**config.mk**
```make
export PLATFORM = asap7
export DESIGN_NAME = cpu_ctrl_seq
export DESIGN_NICKNAME = d
export VERILOG_FILES = /design/src/rtl/cpu_ctrl_seq.sv
export SDC_FILE = /design/constraint.sdc
export NUM_CORES = 1
export LEC_CHECK = 0
export BUFFER_PORTS_ARGS = -buffer_cell BUFx2_ASAP7_75t_R
export CORE_UTILIZATION = 56
export CORNER = TC
export CTS_BUF_LIST = BUFx4_ASAP7_75t_R BUFx8_ASAP7_75t_R
export DETAILED_ROUTE_END_ITERATION = 8
export HOLD_SLACK_MARGIN = 3.0
export PLACE_DENSITY = 0.82
export SYNTH_ARGS = -nofsm -noshare
export SYNTH_HDL_FRONTEND = slang
export SYNTH_SLANG_ARGS = --single-unit
```
**constraint.sdc**
```tcl
# times in ps, capacitances in fF
create_clock -name clk -period 300 [get_ports clk]
set_input_delay 15 -clock clk [delete_from_list [all_inputs] [get_ports clk]]
set_output_delay 15 -clock clk [all_outputs]
set_load 1 [all_outputs]
```
**src/rtl/cpu_ctrl_seq.sv**
```systemverilog
// -----------------------------------------------------------------------------
// cpu_ctrl_seq -- instruction sequencer for the 8-bit CPU.
//
// Runs an 8-phase fetch/execute Moore FSM. Every phase advances on each clock
// edge, except the memory fetch phases, which wait for mem_ready. A watchdog
// ends a stall that lasts too long by entering HALTED with fault set. HLT
// also enters HALTED. Only rst leaves HALTED.
//
// Optional feature macro: CPU_CTRL_SINGLE_STEP_EN
//   When it is defined, the module has an extra input, step. The FSM then
//   holds in INST_ADDR until step=1 is sampled, so one instruction runs per
//   step pulse.
//
// Parameters:
//   STALL_LIMIT  stall cycles tolerated in one fetch phase (0 = no watchdog)
//   CNT_W        stall counter width, 2**CNT_W must exceed STALL_LIMIT
//
// Ports:
//   clk        in   system clock, rising edge
//   rst        in   asynchronous active-high reset, also masks all strobes
//   step       in   single-step advance (only with CPU_CTRL_SINGLE_STEP_EN)
//   opcode     in   IR[7:5], sampled when leaving INST_LOAD
//   zero       in   ALU zero flag, used by SKZ in phases 6 and 7
//   mem_ready  in   memory read data valid this cycle
//   alu_op     out  latched opcode sent to the ALU
//   sel        out  address mux select: 1 = PC, 0 = IR operand
//   rd         out  memory read enable
//   ld_ir      out  load instruction register
//   inc_pc     out  increment program counter
//   ld_pc      out  load program counter (jump)
//   ld_ac      out  load accumulator
//   wr         out  memory write
//   data_e     out  accumulator drives the data bus
//   halt       out  CPU halted (sticky until rst)
//   fault      out  stall watchdog expired (sticky until rst, implies halt)
//   phase      out  current phase number, 7 while halted
// -----------------------------------------------------------------------------
module cpu_ctrl_seq #(
   parameter int STALL_LIMIT = 15,
   parameter int CNT_W       = 4
) (
`ifdef CPU_CTRL_SINGLE_STEP_EN
   input  logic       step,
`endif
   input  logic       clk,
   input  logic       rst,
   input  logic [2:0] opcode,
   input  logic       zero,
   input  logic       mem_ready,
   output logic [2:0] alu_op,
   output logic       sel,
   output logic       rd,
   output logic       ld_ir,
   output logic       inc_pc,
   output logic       ld_pc,
   output logic       ld_ac,
   output logic       wr,
   output logic       data_e,
   output logic       halt,
   output logic       fault,
   output logic [2:0] phase
);

   // Opcode encodings
   localparam logic [2:0] OP_HLT = 3'b000;
   localparam logic [2:0] OP_SKZ = 3'b001;
   localparam logic [2:0] OP_ADD = 3'b010;
   localparam logic [2:0] OP_AND = 3'b011;
   localparam logic [2:0] OP_XOR = 3'b100;
   localparam logic [2:0] OP_LDA = 3'b101;
   localparam logic [2:0] OP_STO = 3'b110;
   localparam logic [2:0] OP_JMP = 3'b111;

   localparam logic [CNT_W-1:0] STALL_LIMIT_C = CNT_W'(STALL_LIMIT);
   localparam bit               WATCHDOG_EN   = (STALL_LIMIT != 0);

   // The low three bits of the phase states are the phase number.
   typedef enum logic [3:0] {
      INST_ADDR  = 4'd0,
      INST_FETCH = 4'd1,
      INST_LOAD  = 4'd2,
      IDLE       = 4'd3,
      OP_ADDR    = 4'd4,
      OP_FETCH   = 4'd5,
      ALU_OP     = 4'd6,
      STORE      = 4'd7,
      HALTED     = 4'd8
   } state_t;

   state_t           state_reg, state_next;
   logic [2:0]       alu_op_reg, alu_op_next;
   logic [CNT_W-1:0] stall_cnt_reg, stall_cnt_next;
   logic             fault_reg, fault_next;

   logic is_aluop;   // latched opcode reads memory and updates AC
   logic is_skz, is_jmp, is_sto, is_hlt;
   logic mem_wait;   // current phase waits for mem_ready
   logic go;         // INST_ADDR may advance

   assign is_aluop = (alu_op_reg == OP_ADD) || (alu_op_reg == OP_AND) ||
                     (alu_op_reg == OP_XOR) || (alu_op_reg == OP_LDA);
   assign is_skz   = (alu_op_reg == OP_SKZ);
   assign is_jmp   = (alu_op_reg == OP_JMP);
   assign is_sto   = (alu_op_reg == OP_STO);
   assign is_hlt   = (alu_op_reg == OP_HLT);

   assign mem_wait = (state_reg == INST_FETCH) ||
                     ((state_reg == OP_FETCH) && is_aluop);

`ifdef CPU_CTRL_SINGLE_STEP_EN
   assign go = step;
`else
   assign go = 1'b1;
`endif

   // ---------------------------------------------------------------------
   // State register
   // ---------------------------------------------------------------------
   always_ff @(posedge clk or posedge rst) begin
      if (rst) begin
         state_reg     <= INST_ADDR;
         alu_op_reg    <= OP_HLT;
         stall_cnt_reg <= '0;
         fault_reg     <= 1'b0;
      end else begin
         state_reg     <= state_next;
         alu_op_reg    <= alu_op_next;
         stall_cnt_reg <= stall_cnt_next;
         fault_reg     <= fault_next;
      end
   end

   // ---------------------------------------------------------------------
   // Next-state logic
   // ---------------------------------------------------------------------
   always_comb begin
      state_next     = state_reg;
      alu_op_next    = alu_op_reg;
      stall_cnt_next = stall_cnt_reg;
      fault_next     = fault_reg;

      case (state_reg)
         INST_ADDR:  if (go) state_next = INST_FETCH;
         INST_FETCH: state_next = INST_LOAD;
         INST_LOAD: begin
            state_next  = IDLE;
            alu_op_next = opcode;
         end
         IDLE:       state_next = OP_ADDR;
         OP_ADDR:    state_next = is_hlt ? HALTED : OP_FETCH;
         OP_FETCH:   state_next = ALU_OP;
         ALU_OP:     state_next = STORE;
         STORE:      state_next = INST_ADDR;
         default:    state_next = HALTED;
      endcase

      // Memory stall overrides the advance. mem_ready=1 wins even when the
      // counter has reached the limit.
      if (mem_wait && !mem_ready) begin
         state_next = state_reg;
         if (WATCHDOG_EN && (stall_cnt_reg == STALL_LIMIT_C)) begin
            state_next = HALTED;
            fault_next = 1'b1;
         end else if (stall_cnt_reg != {CNT_W{1'b1}}) begin
            // Saturates, so it cannot wrap when the watchdog is off.
            stall_cnt_next = stall_cnt_reg + 1'b1;
         end
      end

      if (state_next != state_reg) stall_cnt_next = '0;
   end

   // ---------------------------------------------------------------------
   // Moore strobe decode
   // ---------------------------------------------------------------------
   logic sel_d, rd_d, ld_ir_d, inc_pc_d, ld_pc_d, ld_ac_d, wr_d, data_e_d;

   always_comb begin
      sel_d    = 1'b0;
      rd_d     = 1'b0;
      ld_ir_d  = 1'b0;
      inc_pc_d = 1'b0;
      ld_pc_d  = 1'b0;
      ld_ac_d  = 1'b0;
      wr_d     = 1'b0;
      data_e_d = 1'b0;

      case (state_reg)
         INST_ADDR:  sel_d = 1'b1;
         INST_FETCH: begin
            sel_d = 1'b1;
            rd_d  = 1'b1;
         end
         INST_LOAD, IDLE: begin
            sel_d   = 1'b1;
            rd_d    = 1'b1;
            ld_ir_d = 1'b1;
         end
         OP_ADDR:    inc_pc_d = 1'b1;
         OP_FETCH:   rd_d = is_aluop;
         ALU_OP: begin
            rd_d     = is_aluop;
            inc_pc_d = is_skz && zero;
            ld_pc_d  = is_jmp;
            data_e_d = is_sto;
         end
         STORE: begin
            rd_d     = is_aluop;
            ld_ac_d  = is_aluop;
            inc_pc_d = is_skz && zero;
            ld_pc_d  = is_jmp;
            wr_d     = is_sto;
            data_e_d = is_sto;
         end
         default: ;   // HALTED: everything quiet
      endcase
   end

   // The strobes are masked by rst without a register in between. An
   // asserted reset therefore drops wr at once, and sel stays low until
   // reset is released.
   assign sel    = sel_d    & ~rst;
   assign rd     = rd_d     & ~rst;
   assign ld_ir  = ld_ir_d  & ~rst;
   assign inc_pc = inc_pc_d & ~rst;
   assign ld_pc  = ld_pc_d  & ~rst;
   assign ld_ac  = ld_ac_d  & ~rst;
   assign wr     = wr_d     & ~rst;
   assign data_e = data_e_d & ~rst;

   assign alu_op = alu_op_reg;
   assign halt   = (state_reg == HALTED);
   assign fault  = fault_reg;
   assign phase  = (state_reg == HALTED) ? 3'd7 : state_reg[2:0];

endmodule

```
[Word level (Yosys, flattened, before mapping)]
Cells that the tools add are included.
Word-level totals
  register bits after elaboration: 12
  bits of input ports: 7
  output and inout port bits: 16
  word-level logic and storage cells: 69
Cells by class
  add/subtract/negate cells: 1
  equality and inequality tests: 19
  multiplexer cells: 17
  bitwise logic cells: 9
  reduce and logical (&&, ||, !) cells: 19
Operators with widths (count)
  one-hot mux 4 bit (8 select lines): 1
  2-to-1 mux 4 bit: 7
  equality test 4 x 3 -> 1 bit, second input constant: 4
  equality test 3 bit, second input constant: 4
  AND 1 bit: 8
  equality test 4 x 2 -> 1 bit, second input constant: 2
  equality test 4 bit, second input constant: 2
  equality test 3 x 2 -> 1 bit, second input constant: 2
  2-to-1 mux 1 bit: 6
  OR reduction 3 bit: 2
  adder 4 x 1 -> 4 bit, second input constant: 1
  equality test 4 x 1 -> 1 bit, second input constant: 1
  logical NOT 4 bit: 1
  logical OR 1 bit: 4
  inequality test 4 bit: 1
  inequality test 4 bit, second input constant: 1
  one-hot mux 1 bit (2 select lines): 2
  nonzero test 2 bit: 2
  OR reduction 2 bit: 2
  OR reduction 4 bit: 1
  equality test 3 x 1 -> 1 bit, second input constant: 1
  logical AND 1 bit: 3
  logical NOT 3 bit: 1
  2-to-1 mux 3 bit: 1
  5 further kinds: 5

[Longest topological paths before layout]
Gate-level depths: netlist of the first run.
  depth in word-level cells: 11
  gate-level depth with buffers: 7
  gate-level depth less buffers: 6

[Least setup slack after synthesis of the first run]
No wires, ideal clock.
  path type: reg-to-reg
  start point: reg state_reg[0]
  end point: reg stall_cnt_reg[1]
  setup time: 21.7 ps
  arrival time: 241.5 ps
  data required time: 278.3 ps
  path slack: 36.8 ps
  stages on the path, launching flop included: 7
  buffers on the path: 1
  clock period less this slack: 263.2 ps
  cell sequence: DFFASRHQNx1 > BUFx12f > INVx6 > AND5x2 > AO21x1 > AND4x2 > AND4x2
Between the ends
  word-level cells in the longest chain between the ends: 8
  elaborated cells between the ends (all ways): 20
RTL lines
  from (decl): RTL line 90  | state_t state_reg, state_next;
  from (signal assigned): RTL line 126  | state_reg <= state_next;
  parallel branches: the longest is 8 deep, another holds one-hot mux 4 bit (8 select lines)
  to (signal assigned): RTL line 128  | stall_cnt_reg <= stall_cnt_next;
  to (decl): RTL line 92  | logic [CNT_W-1:0] stall_cnt_reg, stall_cnt_next;
Several ways; the timed one is not identified.
A chain may end at the register's enable or synchronous reset.

[Worst setup path in the final report of the first run]
  start point: reg state_reg[1]
  end point: out wr
Between the ends
  word-level cells in the longest chain between the ends: 3
RTL lines
  equality test 4 x 3 -> 1 bit: RTL line 188  | case (state_reg)
  2-to-1 mux 1 bit: RTL line 188
  AND 1 bit: RTL line 228  | assign wr = wr_d & ~rst;
  to (decl): RTL line 57  | output logic wr,
No other way between the ends.

==> results of run 1 <==
logic make-up after synthesis:
| kind of cell | share of synthesized area (%) |
|---|---|
| AO/OA/AOI/OAI | 10.21 |
| XOR/XNOR | 4.995 |
| buffers and inverters | 14.12 |
| flip-flops | 33.88 |
| other | 0.3257 |
| AND/OR/NAND/NOR | 36.48 |
layout make-up:
cell class                      instances  area, sq um
Tie cell                               12       0.5249
Clock buffer                            4       0.4811
Fill cell                             119        4.753
Multi-Input combinational cell         66        6.940
Timing Repair Buffer                   40        3.164
Inverter                               15       0.9040
Sequential cell                        12        4.549
Tap cell                               34       0.9914
metal layers:
layer / wire length, um / part of all wire, %
M2: 98 / 35
M3: 124 / 45
M4: 40 / 14
M5: 15 / 5.4
M6: 0 / 0
M7: 0 / 0
power by group through the flow:
| stage | logic, mW | registers, mW | clock network [mW] |
|---|---|---|---|
| 4_1_cts | 0.184 | 0.0788 | 0.0454 |
| 6_report | 0.197 | 0.0773 | 0.0447 |
| 3_3_place_gp | 0.171 | 0.0826 | 0 |
| 2_1_floorplan | 0.162 | 0.0756 | 0 |
| 5_1_grt | 0.205 | 0.0783 | 0.0472 |
| 3_5_place_dp | 0.172 | 0.0839 | 0 |
path summary, 6_finish.rpt:
kind / endpoint / cells past startpoint
setup / recovery: wr / 6
hold / removal: alu_op[2] / 3
setup reg to reg: stall_cnt_reg[2] / 6
hold reg to reg: fault / 1
max in group asynchronous: state_reg[0] / 5
min in group asynchronous: alu_op[0] / 4
worst max-delay path, delay by kind of cell (launching register included):
| kind | cells | cell delay [ps] |
|---|---|---|
| DFF | 1 | 61 |
| buffers and inverters | 3 | 54 |
| and+or+nand+nor | 3 | 112 |
timing repair:
| action | 4_1_cts | 5_1_grt |
|---|---|---|
| pin swaps | 0 | 1 |
| hold buffers | 5 | 0 |
| setup buffers | 2 | 4 |
| hold endpoints to repair | 8 | 0 |
| gates resized for setup | 0 | 2 |
| endpoints found under the setup margin | 1 | 1 |
synth_stat cells:
master and n:
AND2x2 2, AND3x1 9, AND3x2 1, AND4x1 1, AND4x2 4, AND5x1 3
AND5x2 1, AO21x1 4, AO32x1 2, BUFx12f 1, BUFx3 2, BUFx4f 1
BUFx6f 3, DFFASRHQNx1 12, INVx1 11, INVx3 1, INVx4 1, INVx6 1
INVx8 1, NAND2x1 10, NAND3x1 1, NOR2x1 3, OA211x2 1, OA21x2 4
OA33x2 1, OAI21x1 1, OR2x2 3, OR3x1 5, OR3x2 1, OR4x1 4
OR4x2 1, TIEHIx1 1, XNOR2x2 1, XOR2x1 2, XOR2x2 1
per-stage QoR:
step | util (%) | std cells | instance area (sq um) | hold WS, ps | total power, mW
4_1_cts | 76.86 | 179 | 17.15 | 4.909 | 0.3078
2_1_floorplan | - | 112 | 13.91 | 22.26 | 0.2376
6_report | 78.69 | 183 | 17.55 | 5.528 | 0.3185
3_3_place_gp | 72.29 | 168 | 16.13 | 29.99 | 0.2537
3_5_place_dp | 72.29 | 168 | 16.13 | 30.51 | 0.2556
5_1_grt | 78.69 | 183 | 17.55 | 4.758 | 0.3304
==> metrics.md, run 1 <==
| Metric | Value |
|---|---|
| Synth Area per Inst | `0.1330 sq um` |
| Die area | `47.55 sq um` |
| Share of cells above drive strength 1 | `between 40% and 50%` |
| Final Cycle Share | `between 90% and 100%` |
| DR WL/cell | `about 1.5 um` |
| Setup TNS | `0 ps` |
| Worst Setup End Kind | `output port` |
| FF+latch count, synth | `12` |
| Vias post-DR | `about 1100` |
| Drt first pass iters | `3` |
| Lkg Pwr | `14.08 nW` |
| Skew-Pair Late Insertion Delay | `approximately 48 ps` |
| Switch share | `41.18%` |
| Count of standard-cell rows | `17` |
| Slew @ Worst Pin | `between 60 and 70 ps` |
| Worst min path class | `primary input to flop` |
| WP data required | `approximately 290 ps` |
| Clock-pin transition on the worst setup and hold timing paths | `around 16 ps` |
| Setup ws final | `between 6 and 7 ps` |
| Yosys top cell area share | `~34%` |
| Switch Pwr | `0.1312 mW` |
| Flop pwr share | `~24%` |
| Clock Skew | `approximately 1.8 ps` |
| Clk sinks | `12` |
| Final min period | `slightly below 300 ps` |
| Critical-path cell list | `BUFx6f, OR4x1, OR3x1, OR3x1, INVx1, BUFx2` |
| R2r startpoint | `alu_op[1]` |
| Critical path's slowest cell | `DFFASRHQNx1` |
| GR peak layer | `M2` |
| Vias in the first global route | `~1000` |
| Global-route wire length before repair | `between 400 and 500 um` |
| CTS Buf Count | `3` |
| CP Launch Type | `flop` |
| Final Setup Violations | `0` |
| Synth area leaders | `DFFASRHQNx1 (34%), NAND2x1 (6.5%), AND3x1 (5.9%), INVx1 (3.6%), AND4x2 (3.5%)` |
| Pre-CTS WS | `between 20 and 25 ps` |
| Grt total ovfl | `0` |
| Post-synthesis cell type count | `35` |
| Leading cell type in the layout, fill and taps excluded | `BUFx2` |
| Synth warnings | `1` |
| Cell area after synthesis | `around 13 sq um` |
| Core area | `approximately 22 sq um` |
| Maximum clock path buffer count | `2` |
| Port Buffer Count | `22` |
| Max_cap viols | `0` |
| M4 usage | `under 10%` |
| H-tree level count | `1` |
| CTS tree | `built` |
| Horiz. Die Dim | `6.896 um` |
| Post-route ant nets | `0` |
| Crit path launch | `state_reg[1]` |
| Die height | `6.896 um` |
| Total Wirelength | `278 um` |
| IO Pins | `23` |
| Clock share of power | `roughly 14%` |
| CP Class | `flop to output port` |
| Post-Synthesis Cells | `between 100 and 150` |
| Leading area contributor after synthesis | `DFFASRHQNx1` |
| Area grow syn2layout | `30.73%` |
| Slew HR | `roughly four fifths` |
| Status | `complete, no violations` |
| Pint | `between 0.15 and 0.2 mW` |
| M3 Use GR | `around 12%` |
| Register area share after synthesis | `33.88%` |
| Initial Utilization | `about 60%` |
| DRT iter0 DRCs | `63` |
| Pwr/cell area | `between 15000 and 20000 mW/mm^2` |
| Final hold violations | `0` |
| Crit-path max FO | `13` |
| GR Util M2 | `between 10% and 20%` |
| R2R Setup Slk | `between 15 and 20 ps` |
| Ant diodes | `0` |
| Most frequent cells in the layout | `BUFx2 (27), DFFASRHQNx1 (12), TIEHIx1 (12), BUFx3 (12), INVx1 (11)` |
| Combinational share of power | `61.7%` |
| DP HPWL | `a little over 200 um` |
| Placer Congestion | `between 0.5 and 0.6` |
| Hold_sp | `opcode[2]` |
| Via density | `about 6.1` |
| CP dominant cell by count | `OR3x1` |
| Pin count of the biggest net entering global routing | `14` |
| Max IR drop VDD | `8604 uV` |
| RSZ-0062 raised after global routing | `false` |
| Drc violations | `0` |
| GRT Overall Usage | `under 10%` |
| Max incr delay on CP | `slightly above 60 ps` |
| FMAX | `approximately 3400 MHz` |
| NumNets Final | `roughly 160` |
| Clock root buffer master | `BUFx4` |
| Arr. time, crit path | `278 ps` |
| Slew Limit Fails | `0` |
(Power assumes the default switching activity.)
==> run 2: changes to the inputs <==
CORE_MARGIN = 2   (was not set)
CORE_UTILIZATION = 50   (was 56)
PLACE_DENSITY = 0.77   (was 0.82)
clock period = 240 ps   (was 300 ps; I/O delays follow)
==> run 2 against run 1 <==
  * The flow now finishes with violations (setup timing)
  * Via count up 26%
  * Critical path depth unchanged
  * Combinational power up 120%
  * Utilization up 12 points
  * Worst hold slack better by 2.4 ps
  * Final cell count up 23%
  * Flip-flop and latch count unchanged
  * Design area up 29%
  * Register-to-register slack worse by 49 ps
  * Clock power up 28%
  * Die area up 77%
  * Clock-buffer cell count unchanged
  * Critical path type unchanged
==> metrics.md, run 2 (synthesized netlist as in run 1, its figures left out) <==
| Metric | Value |
|---|---|
| Status | `finished, violations left` |
| Failing checks | `setup timing` |
| Final hold violations | `0` |
| Post-DP Area | `18.23 sq um` |
| Final min period | `~280 ps` |
| Most frequent cells in the layout | `BUFx3 (45), BUFx2 (20), BUFx6f (16), DFFASRHQNx1 (12), TIEHIx1 (12)` |
| Worst min path class | `primary input to async pin` |
| End of the worst register-to-register path | `stall_cnt_reg[1]` |
| WP data required | `roughly 230 ps` |
| Critical path endpoint | `wr` |
| Worst Setup End Kind | `output port` |
| CTS Buf Count | `3` |
| IO Pins | `23` |
| Setup ws final | `-44.78 ps` |
| Clock share of power | `between 9 and 10%` |
| CP delay by family, top | `simple AND/OR/NAND/NOR gates` |
| Layout Cells excl Fill | `between 200 and 250` |
| Lkg Pwr | `approximately 23 nW` |
| CTS tree | `built` |
| Grt total ovfl | `0` |
| Reg2reg path depth | `7` |
| Slew HR | `slightly above 80%` |
| Clock root buffer master | `BUFx4` |
| Maximum clock path buffer count | `2` |
| Flop pwr share | `between 10% and 20%` |
| Die area | `approximately 84 sq um` |
| Port Buffer Count | `22` |
| Drt first pass iters | `2` |
| Horiz. Die Dim | `around 9 um` |
| Via density | `around 6.3` |
| Total stage count of the critical path | `6` |
| NumNets Final | `roughly 200` |
| Count of standard-cell rows | `18` |
| RSZ-0062 raised after global routing | `true` |
| Crit-path max FO | `2` |
| Pint | `between 0.3 and 0.4 mW` |
| Global-route wire length before repair | `a little under 600 um` |
| Crit path launch | `state_reg[2]` |
| Slew Limit Fails | `0` |
| DRT iter0 DRCs | `43` |
| Combinational share of power | `around 75%` |
| DR WL/cell | `1.920 um` |
| Switch Pwr | `approximately 0.22 mW` |
| H-tree level count | `1` |
| Placer Congestion | `0.5057` |
| Critical path's slowest cell | `DFFASRHQNx1` |
| Slew @ Worst Pin | `approximately 60 ps` |
| Initial Utilization | `between 50% and 60%` |
| Total Wirelength | `between 400 and 500 um` |
| Drc violations | `0` |
| Critical-path cell list | `BUFx3, OR4x1, OR3x1, OR3x1, INVx1, BUFx3` |
| Clock Skew | `approximately 1.8 ps` |
| Die height | `between 9 and 10 um` |
| Skew-Pair Late Insertion Delay | `slightly below 50 ps` |
| Final Cycle Share | `118.7%` |
| Core area | `24.93 sq um` |
| GRT Overall Usage | `under 10%` |
| Max incr delay on CP | `roughly 74 ps` |
| Final cell utilization of the core | `around nine tenths` |
| R2R Setup Slk | `-31 ps` |
| Pwr/cell area | `~25000 mW/mm^2` |
| Max IR drop VDD | `around 16000 uV` |
| DP HPWL | `approximately 240 um` |
| CP Class | `flop to output port` |
| Arr. time, crit path | `between 200 and 300 ps` |
| Pre-CTS WS | `-22.30 ps` |
| CP Launch Type | `flop` |
| Finished Cell Area | `around 23 sq um` |
| CP bufs+invs | `3` |
| Switch share | `about 38%` |
| Ant diodes | `0` |
| R2r startpoint | `state_reg[1]` |
| Post-Place Cells | `around 190` |
| Pin count of the biggest net entering global routing | `12` |
| Final Setup Violations | `15` |
| Vias in the first global route | `approximately 1200` |
| Max_cap viols | `0` |
| FMAX | `3512 MHz` |
| Clock-pin transition on the worst setup and hold timing paths | `~17 ps` |
| Area grow syn2layout | `68.84%` |
| Leading cell type in the layout, fill and taps excluded | `BUFx3` |
| Vias post-DR | `around 1400` |
| Share of cells above drive strength 1 | `around three fifths` |
| Clk sinks | `12` |
| Post-route ant nets | `0` |
| Setup TNS | `-367.7 ps` |
run 2: worst min-delay path by stage:
stage / start / to / slack (ps) / depth (start not counted)
finish: rst / state_reg[1] / 8 / 4
global route: rst / state_reg[0] / 7 / 4
CTS: opcode[2] / alu_op[2] / 3 / 3
detailed placement: rst / state_reg[0] / 26 / 2
global placement: rst / state_reg[1] / 26 / 2
floorplan: rst / alu_op[0] / 19 / 1
run 2: stage by stage:
| step | hold slack (ps) | total power [mW] |
|---|---|---|
| 2_1_floorplan | 19.26 | 0.2967 |
| 6_report | 7.908 | 0.5748 |
| 3_3_place_gp | 25.74 | 0.3852 |
| 5_1_grt | 7.119 | 0.5914 |
| 4_1_cts | 3.269 | 0.5259 |
| 3_5_place_dp | 26.22 | 0.3871 |
run 2: area by class of cell:
cell class | count | area [sq um]
Multi-Input combinational cell | 66 | 7.348
Tie cell | 12 | 0.5249
Fill cell | 78 | 2.260
Tap cell | 36 | 1.050
Sequential cell | 12 | 4.549
Inverter | 15 | 0.9914
Timing Repair Buffer | 81 | 7.727
Clock buffer | 4 | 0.4811
run 2: routing by layer:
| metal | GRT usage (%) | vias to the layer above | part of all wire (%) | wire length, um |
|---|---|---|---|---|
| M7 | 0 | - | 0 | 0 |
| M6 | 0 | 0 | 0 | 0 |
| M5 | 1.482 | 0 | 2.1 | 9 |
| M4 | 2.077 | 13 | 12 | 53 |
| M3 | 10.38 | 133 | 50 | 217 |
| M2 | 11.76 | 759 | 35 | 153 |
| M1 | - | 512 | - | - |
run 2: worst reg2reg max path, stage delays in order, from the launching register on:
cell and delay [ps]:
DFFASRHQNx1 61, BUFx6f 26, BUFx6f 18, XOR2x2 32
AND3x1 26, OA33x2 29, OR2x2 25, AND4x2 36
run 2: power groups by stage:
stage               sequential, mW  clock (mW)  combinational [mW]
CTS                         0.0879      0.0565               0.381
floorplan                   0.0933           0               0.203
global route                0.0898      0.0608               0.441
detailed placement          0.0974           0               0.290
global placement            0.0968           0               0.288
finish                      0.0888      0.0571               0.429
run 2: repair_timing:
item	4_1_cts	5_1_grt
hold endpoints to repair	6	1
setup buffers	17	5
hold buffers	7	1
pin swaps	17	10
endpoints found under the setup margin	14	17
resized for setup	24	13
cloned	0	1
==> run 3: changes to the inputs <==
clock period = 260 ps   (was 240 ps; I/O delays follow)
==> run 3 against run 2 <==
  * The flow still finishes with violations (setup timing)
  * Setup slack better by 33 ps
  * Flip-flop and latch count stayed put
  * Design area down 16%
  * Final cell count is 13% lower
  * Combinational power fell by 35%
  * Non-clock buffer count is 28 lower
  * Wire length decreased by 26%
  * Clock skew rose by 0.39 ps
  * Worst hold slack worse by 2.5 ps
  * Global-route usage shrank 0.62 points
  * Highest routed layer unchanged
==> metrics.md, run 3 (synthesized netlist as in run 1, its figures left out) <==
| Metric | Value |
|---|---|
| Status | `finished, violations left` |
| Failing checks | `setup timing` |
| Ant diodes | `0` |
| CP Class | `flop to output port` |
| Lkg Pwr | `16.86 nW` |
| Share of cells above drive strength 1 | `approximately half` |
| Global-route wire length before repair | `a little over 500 um` |
| Clk sinks | `12` |
| Initial Utilization | `roughly 54%` |
| Most frequent cells in the layout | `BUFx3 (25), BUFx2 (23), DFFASRHQNx1 (12), TIEHIx1 (12), INVx1 (10)` |
| R2R Setup Slk | `-7 ps` |
| Arr. time, crit path | `about 260 ps` |
| Die area | `84.31 sq um` |
| R2r startpoint | `state_reg[1]` |
| DR WL/cell | `roughly 1.6 um` |
| Final Setup Violations | `8` |
| Slew Limit Fails | `0` |
| Layout Cells excl Fill | `slightly below 200` |
| Reg area | `roughly 4.5 sq um` |
| Reg2reg path depth | `7` |
| Via density | `around 5.8` |
| Slew @ Worst Pin | `between 50 and 60 ps` |
| Vias post-DR | `approximately 1100` |
| H-tree level count | `1` |
| Finished Cell Area | `around 19 sq um` |
| Drt first pass iters | `2` |
| Clock Skew | `2.155 ps` |
| Total of fill cells in the finished design | `150` |
| WP data required | `approximately 250 ps` |
| NumNets Final | `170` |
| Post-route ant nets | `0` |
| CTS Buf Count | `3` |
| Total Wirelength | `~320 um` |
| Pwr/cell area | `between 20000 and 25000 mW/mm^2` |
| Pin count of the biggest net entering global routing | `14` |
| DP HPWL | `roughly 240 um` |
| Hold_sp | `opcode[0]` |
| Hold depth | `3` |
| Worst min path class | `primary input to flop` |
| Skew-Pair Late Insertion Delay | `between 40 and 50 ps` |
| Post-Place Cells | `181` |
| Setup ws final | `-11.51 ps` |
| Crit-path max FO | `2` |
| Final hold violations | `0` |
| Area grow syn2layout | `41.37%` |
| Worst Setup End Kind | `output port` |
| DRT iter0 DRCs | `22` |
| Post-DP Area | `around 17 sq um` |
| Total power | `between 0.3 and 0.4 mW` |
| Max IR drop VDD | `11210 uV` |
| Port Buffer Count | `22` |
| IO Pins | `23` |
| Clock-pin transition on the worst setup and hold timing paths | `about 15 ps` |
| Count of standard-cell rows | `18` |
| GRT Overall Usage | `about 4.7%` |
| Core area | `24.93 sq um` |
| Horiz. Die Dim | `between 9 and 10 um` |
| Slew HR | `between 80% and 90%` |
| Max_cap viols | `0` |
| Area of the multi-input gates | `between 6 and 7 sq um` |
| FMAX | `roughly 3700 MHz` |
| CTS tree | `built` |
| Clock root buffer master | `BUFx4` |
| Maximum clock path buffer count | `2` |
| End of the worst register-to-register path | `stall_cnt_reg[1]` |
| CP Launch Type | `flop` |
| Drc violations | `0` |
| Die height | `roughly 9.2 um` |
| Vias in the first global route | `1137` |
| Hold slack | `between 5 and 6 ps` |
| Final Cycle Share | `104.4%` |
| Placer Congestion | `0.4927` |
| Min-Delay Endpoint | `alu_op[0]` |
| Leading cell type in the layout, fill and taps excluded | `BUFx3` |
| Grt total ovfl | `0` |
| RSZ-0062 raised after global routing | `true` |
| Final min period | `approximately 270 ps` |
run 3: cell types whose count changed in the layout (fill, tap and decap cells not counted), sizes merged:
| cell | change |
|---|---|
| BUF | -29 |
run 3: repair_timing:
| item | in CTS | in global routing |
|---|---|---|
| endpoints found under the hold margin | 6 | 0 |
| hold buffers | 5 | 0 |
| gates resized for setup | 6 | 2 |
| setup buffers | 8 | 0 |
| setup endpoints to repair | 8 | 11 |
| pin swaps | 6 | 2 |
run 3: worst max-delay path by stage:
stage,from,to,slack [ps],cells after the start
after global routing,alu_op[2],wr,-20,6
after global placement,alu_op[2],stall_cnt_reg[1],1,5
after detailed placement,alu_op[2],stall_cnt_reg[1],-3,5
after CTS,alu_op[2],wr,-13,6
final,alu_op[2],wr,-12,6
after floorplan,state_reg[0],stall_cnt_reg[1],0.6,6
run 3: through the flow:
stage                     TNS (ps)  setup WS (ps)  util (%)
after global routing        -106.0         -20.36     76.14
after floorplan                  0         0.6297         -
after detailed placement    -6.094         -3.465     69.59
after CTS                   -48.02         -13.23     76.02
after global placement           0          1.116     69.59
final                       -44.50         -11.51     76.14
run 3: routing by layer:
metal	vias to the layer above	track usage, %	wire, um
M7	-	0	0
M4	11	2.077	26
M2	614	9.532	119
M1	455	-	-
M5	0	1.816	11
M3	53	9.346	162
M6	0	0	0
run 3: critical path: stages (launching register included):
cell and delay (ps):
DFFASRHQNx1 62, BUFx3 24, OR4x1 37, OR3x1 33, OR3x1 29, INVx1 9, BUFx3 17
run 3: area by class of cell:
class                   instances  area share [%]
repair buffers                 53           24.19
flip-flops and latches         12           23.96
multi-input cells              66           36.87
clock buffers                   3           1.613
inverters                      15           5.069
well taps                      36           5.530
tie cells                      12           2.765
run 3: where the power goes:
group / internal, mW / leakage [nW] / switching, mW / total (mW)
sequential: 0.0707 / 2.01 / 0.00968 / 0.0804
combinational: 0.144 / 14.5 / 0.134 / 0.278
clock: 0.0208 / 0.358 / 0.0170 / 0.0378
